===== config.mk =====
export PLATFORM = ihp-sg13g2
export DESIGN_NAME = fetch_instr_queue
export DESIGN_NICKNAME = d
export VERILOG_FILES = /design/src/rtl/len5_pkg.sv /design/src/rtl/fetch_instr_queue.sv
export SDC_FILE = /design/constraint.sdc
export NUM_CORES = 1
export LEC_CHECK = 0
export BUFFER_PORTS_ARGS = -buffer_cell sg13g2_buf_4
export CAP_MARGIN = 20
export CELL_PAD_IN_SITES_DETAIL_PLACEMENT = 0
export CELL_PAD_IN_SITES_GLOBAL_PLACEMENT = 1
export CORE_MARGIN = 25
export CORE_UTILIZATION = 40
export CTS_CLUSTER_SIZE = 4
export DETAILED_ROUTE_END_ITERATION = 8
export PLACE_DENSITY_LB_ADDON = 0.1
export SETUP_SLACK_MARGIN = 0.15
export SLEW_MARGIN = 20
export SYNTH_ARGS = -nofsm -noshare
export SYNTH_HDL_FRONTEND = slang
export SYNTH_SLANG_ARGS = --single-unit

===== constraint.sdc =====
create_clock -name clk_i -period 3.8 [get_ports clk_i]
set_clock_uncertainty 0.2 [all_clocks]
set_input_delay 0.76 -clock clk_i [delete_from_list [all_inputs] [get_ports clk_i]]
set_output_delay 0.76 -clock clk_i [all_outputs]
set_load 0.01 [all_outputs]

===== src/rtl/len5_pkg.sv =====
// Shared widths and bus payload types for the len5 front end.
// The instruction queue entry and its default depth live here.
package len5_pkg;

  localparam int unsigned XLEN     = 32;
  localparam int unsigned ILEN     = 32;
  localparam int unsigned IQ_DEPTH = 4;

  typedef struct packed {
    logic [XLEN-1:0] pc;
    logic [ILEN-1:0] instr;
    logic            pred_taken;
    logic [XLEN-1:0] pred_target;
    logic            except;
  } iq_entry_t;

endpackage


===== src/rtl/fetch_instr_queue.sv =====
// In-order instruction queue between fetch selector and decode/issue.
// Optional same-cycle empty-queue pass-through when LEN5_IQ_BYPASS_EN is defined.
module fetch_instr_queue
  import len5_pkg::*;
#(
  parameter int unsigned DEPTH = IQ_DEPTH
) (
  input  logic                          clk_i,
  input  logic                          rst_n_i,
  input  logic                          flush_i,
  input  logic                          fetch_valid_i,
  output logic                          fetch_ready_o,
  input  logic [XLEN-1:0]               fetch_pc_i,
  input  logic [ILEN-1:0]               fetch_instr_i,
  input  logic                          fetch_pred_taken_i,
  input  logic [XLEN-1:0]               fetch_pred_target_i,
  input  logic                          fetch_except_i,
  output logic                          issue_valid_o,
  input  logic                          issue_ready_i,
  output logic [XLEN-1:0]               issue_pc_o,
  output logic [ILEN-1:0]               issue_instr_o,
  output logic                          issue_pred_taken_o,
  output logic [XLEN-1:0]               issue_pred_target_o,
  output logic                          issue_except_o,
  output logic [$clog2(DEPTH):0]        count_o
);

  localparam int unsigned PTR_W = $clog2(DEPTH);
  localparam int unsigned CNT_W = PTR_W + 1;

  iq_entry_t              r_mem [DEPTH];
  logic      [PTR_W-1:0]  r_head;
  logic      [PTR_W-1:0]  r_tail;
  logic      [CNT_W-1:0]  r_count;

  iq_entry_t              w_in;
  iq_entry_t              w_head;
  logic                   w_empty;
  logic                   w_push;
  logic                   w_pop;
  logic                   w_wr;
  logic                   w_rd;

  assign w_in = '{pc:          fetch_pc_i,
                  instr:       fetch_instr_i,
                  pred_taken:  fetch_pred_taken_i,
                  pred_target: fetch_pred_target_i,
                  except:      fetch_except_i};

  assign w_empty       = (r_count == '0);
  assign fetch_ready_o = (r_count < CNT_W'(DEPTH));

`ifdef LEN5_IQ_BYPASS_EN
  // Empty queue forwards the offered entry straight to decode.
  assign issue_valid_o = (!w_empty || fetch_valid_i) && !flush_i;
  assign w_head        = w_empty ? w_in : r_mem[r_head];
`else
  assign issue_valid_o = !w_empty && !flush_i;
  assign w_head        = r_mem[r_head];
`endif

  assign w_push = fetch_valid_i && fetch_ready_o;
  assign w_pop  = issue_valid_o && issue_ready_i;

  // A pop from an empty queue can only be a pass-through: nothing stored, nothing read.
  assign w_wr = w_push && !(w_empty && w_pop);
  assign w_rd = w_pop && !w_empty;

  assign issue_pc_o          = w_head.pc;
  assign issue_instr_o       = w_head.instr;
  assign issue_pred_taken_o  = w_head.pred_taken;
  assign issue_pred_target_o = w_head.pred_target;
  assign issue_except_o      = w_head.except;
  assign count_o             = r_count;

  always_ff @(posedge clk_i or negedge rst_n_i) begin
    if (!rst_n_i) begin
      r_head  <= '0;
      r_tail  <= '0;
      r_count <= '0;
    end else if (flush_i) begin
      r_head  <= '0;
      r_tail  <= '0;
      r_count <= '0;
    end else begin
      if (w_wr) r_tail <= r_tail + PTR_W'(1);
      if (w_rd) r_head <= r_head + PTR_W'(1);
      case ({w_wr, w_rd})
        2'b10:   r_count <= r_count + CNT_W'(1);
        2'b01:   r_count <= r_count - CNT_W'(1);
        default: r_count <= r_count;
      endcase
    end
  end

  // Storage is not cleared by flush; pointers alone define occupancy.
  always_ff @(posedge clk_i or negedge rst_n_i) begin
    if (!rst_n_i) begin
      for (int unsigned i = 0; i < DEPTH; i++) r_mem[i] <= '0;
    end else if (w_wr && !flush_i) begin
      r_mem[r_tail] <= w_in;
    end
  end

endmodule


======== After elaboration in Yosys (flattened, before gate mapping) ========
Index checks and enable logic that the tools add are counted.
word-level totals
  output and inout bits ................... 103
  bits of input ports ..................... 103
  register bits after elaboration ......... 399
  logic and storage cells ................. 62
cells by class
  bitwise logic cells ..................... 2
  order comparisons ....................... 4
  muxes and demuxes ....................... 12
  equal/unequal tests ..................... 2
  reduce and logical (&&, ||, !) cells .... 15
  add/sub/neg operators ................... 4
operators with widths
  operator                                                                       number
  392-bit bitwise mux                                                            1
  98-bit two-way mux                                                             3
  98-bit binary-select mux with 2-bit select                                     1
  98-bit demux with 2-bit select                                                 1
  1-bit logical AND                                                              8
  2-bit two-way mux                                                              4
  3-bit >= comparator (second input constant)                                    2
  2-bit NOT with 3-bit output                                                    2
  3-bit one-hot mux with 2 select lines                                          1
  2-bit by 1-bit adder with 2-bit output (second input constant)                 2
  2-bit nonzero test                                                             2
  3-bit by 1-bit adder with 3-bit output (second input constant)                 1
  1-bit zero test                                                                3
  3-bit zero test                                                                1
  3-bit by 1-bit less-than comparator with 1-bit output (second input constant)  1
  3-bit less-than comparator (second input constant)                             1
  3-bit two-way mux                                                              1
  3-bit nonzero test                                                             1
  3-bit by 1-bit subtractor with 3-bit output (second input constant)            1
  2-bit by 1-bit equality test with 1-bit output (second input constant)         1
  2-bit equality test (second input constant)                                    1

======== Logic depth before layout (Yosys ltp) ========
  depth after elaboration ................. 10
  depth in mapped cells ................... 7
  gate-level depth less buffers ........... 4

======== Worst setup path before layout ========
No wires, ideal clock.
  path kind ............................... in2out
  from .................................... input flush_i
  to ...................................... output issue_valid_o
  required time ........................... 2.840 ns
  arrival ................................. 1.013 ns
  path buffers ............................ 1
  stages .................................. 2
  path slack .............................. 1.827 ns
  cell sequence ........................... buf_1 -> nor2_1
on the way
  longest elaborated chain between the ends .. 2
ends and longest elaborated chain
  item               RTL line                 source
  start, declared    fetch_instr_queue.sv:10  input logic flush_i,
  1-bit zero test    fetch_instr_queue.sv:58  assign issue_valid_o = !w_empty && !flush_i;
  1-bit logical AND  fetch_instr_queue.sv:58
  end, declared      fetch_instr_queue.sv:18  output logic issue_valid_o,
Every way passes these cells.

======== Final worst setup path ========
  from .................................... register r_head[0]
  to ...................................... output issue_pred_target_o[24]
on the way
  longest elaborated chain between the ends .. 4
ends and longest elaborated chain
  item                                                   RTL line                 source
  start, declared                                        fetch_instr_queue.sv:32  logic [PTR_W-1:0] r_head;
  start signal, assigned                                 fetch_instr_queue.sv:87  if (w_rd) r_head <= r_head + PTR_W'(1);
  2-bit NOT with 3-bit output (not written as such)      fetch_instr_queue.sv:59  assign w_head = r_mem[r_head];
  98-bit binary-select mux with 2-bit select             fetch_instr_queue.sv:59
  98-bit two-way mux (not written as such) (2 in a row)  fetch_instr_queue.sv:59
  end, declared                                          fetch_instr_queue.sv:23  output logic [XLEN-1:0] issue_pred_target_o,
Every way passes these cells. The select of a mux whose other input is x is not followed.

==> summary.md <==
| Metric | Value |
|---|---|
| Worst slew pin tran | 448 ps |
| Unrepaired setup endpoints after global routing | false |
| CTS tree | done |
| Cell Area, Synth | 31900 sq um |
| Synth Area per Inst | 31.8 sq um |
| PortBufs | 205 |
| Global-route track usage on Metal4 | 0% |
| Htree depth | 4 |
| Vias per inst | 6.77 |
| Seq cells post-synth | 399 |
| Synth-to-layout area growth | 28.4% |
| Crit path DAT | 1780 ps |
| Share of cells above drive strength 1 | 24.4% |
| Status | finished with violations |
| # Taps | 0 |
| WL/cell | 42.0 um |
| # rows | 74 |
| Fin area | 40900 sq um |
| Initial antenna violation count | 0 |
| DPL Wire Length | 45.1 mm |
| First-pass GRT wire length | 90.9 mm |
| Die X | 332 um |
| Grt Metal2 use | 16.3% |
| Worst-skew pair later-pin latency | 320 ps |
| Failing checks | max-fanout violations |
| Slew Limit Fails | 0 |
| # diodes | 0 |
| TritonCTS Buffers | 117 |
| GR peak layer | Metal2 |
| Setup ws final | 1060 ps |
| Setup bufs post-CTS | 0 |
| Leading cell type in the layout, fill and taps excluded | dfrbpq_1 |
| Post-Place Setup Slack | 1230 ps |
| Clock sink count | 399 |
| VDD IR max | 6530 uV |
| CTS Hold Buffers Added | 0 |
| Root buffer cell | buf_16 |
| Total length of routed wires | 60.2 mm |
| Mapped Cells | 1004 |
| Pins over their fanout limit | 1 |
| Final worst path period need | 2740 ps |
| Setup Viol. Count Final | 0 |
| Worst hold path type | reg2reg |
| GRT overflow | 0 |
| Final ANT Viol Nets | 0 |
| Startpoint class of the critical path | flip-flop |
| Max Cap Viol | 0 |
| DRT Pass-1 Iters | 4 |
| Post-CTS sizing | 0 |
| Peak Freq | 365 MHz |
| Max clock buf depth | 3 |
| CP Class | reg2out |
| Post-Syn Nets | 1107 |
| GRT Resource Usage Total | 7.12% |
| Synth unique cells | 26 |
| Commonest cells after routing, fill and taps aside | dfrbpq_1, mux2_1, buf_4 |
| Required @ worst endpoint | 2840 ps |
| Vias | 9691 |
| DRC violations left | 0 |
| Die Y | 332 um |
| Leading area contributor after synthesis | dfrbpq_1 |
| Clock transition at path regs | 20 ps |
| Core area | 78800 sq um |
| PwrDens | 390 nW/um^2 |
| Die Area | 110000 sq um |
| Final TNS setup | 0 ps |
| Post-route clock period utilization | 72.0% |
| Ports | 206 |
| Max Fanout on Critical Path | 7 |
| Hold Vio Cnt, Final | 0 |
| Area after DPL | 35100 sq um |
| Top cell type's share of synthesized area | 61.3% |
| Leakage | 2780 nW |
| Nets@finish | 1524 |
| Metal3 Resource Use GR | 12.5% |
| CP endpoint kind | output port |
| Synth warnings | 1 |
| Pin count of the biggest net entering global routing | 17 |
| Iteration-0 DRC Markers | 347 |
| Relative slew margins | 82.1% |
| Global placement routability congestion | 0.498 |
| Initial core utilization | 40.4% |
| Post-synthesis sequential area ratio | 61.3% |
| Final core utilization | 51.9% |
| Largest cells by area after synthesis | dfrbpq_1, mux2_1, mux4_1 |
| Total Power | 0.0160 W |
| Vias in the first global route | 11646 |
power breakdown:
group	switching [W]	total (W)	internal, W
combinational	0.000568	0.00174	0.00117
sequential	0.000385	0.00761	0.00722
clock	0.00171	0.00661	0.00490
stage by stage:
step | instances | hold WS (ps)
4_1_cts | 1432 | 115
2_1_floorplan | 1004 | 98.5
3_5_place_dp | 1302 | 109
5_1_grt | 1432 | 122
3_3_place_gp | 1302 | 108
6_report | 1432 | 111
synthesized netlist by cell type (all sizes together):
library cell and n:
a21o 3, a21oi 3, a221oi 1, a22oi 1, buf 72, dfrbpq 399, inv 4, mux2 393
mux4 98, nand2 3, nand2b 4, nand3 3, nand3b 1, nor2 7, nor2b 2, nor3 2
nor4 3, o21ai 1, or4 1, xnor2 2, xor2 1
cell families (layout without fill, tap and decap cells):
family,Yosys count,count (layout),share of synthesized area [%]
AO/OA/AOI/OAI,9,9,0.313
AND/OR/NAND/NOR,26,26,0.848
flip-flops,399,399,61.3
XOR/XNOR,3,3,0.137
buffers and inverters,76,504,3.30
multiplexers,491,491,34.1
final cells by class:
cell class / instances / area, sq um
fill: 3917 / 37900
sequential: 399 / 19500
timing repair buffer: 370 / 4210
clock buffer: 129 / 5850
multi-input combinational: 529 / 11300
clock inverter: 1 / 5.44
inverter: 4 / 21.8
flip-flops by register name, summed over array words and instances, names as in the netlist:
name	count
r_mem	392
count_o	3
r_head	2
r_tail	2
layer usage:
layer / up-vias / routed length [um]
Metal1: 5074 / -
Metal2: 4594 / 30800
Metal3: 23 / 29200
Metal4: 0 / 215
Metal5: - / 0
worst max-delay path, stage by stage, from the launching register on:
cell and delay (ps):
dfrbpq_1 320, buf_1 290, buf_1 380, mux4_1 360, buf_4 100
path summary, 6_finish.rpt:
| check | to | cells after the start | slack (ps) | startpoint |
|---|---|---|---|---|
| setup / recovery | issue_pred_target_o[24] | 4 | 1060 | r_head[0] |
| hold / removal | r_mem[305] | 1 | 110 | r_mem[305] |
| setup reg to reg | r_mem[265] | 6 | 1910 | r_tail[0] |
| hold reg to reg | r_mem[305] | 1 | 110 | r_mem[305] |
| max in group asynchronous | r_mem[84] | 6 | 1960 | rst_n_i |
| min in group asynchronous | r_mem[223] | 1 | 470 | rst_n_i |
(Power assumes the default switching activity.)
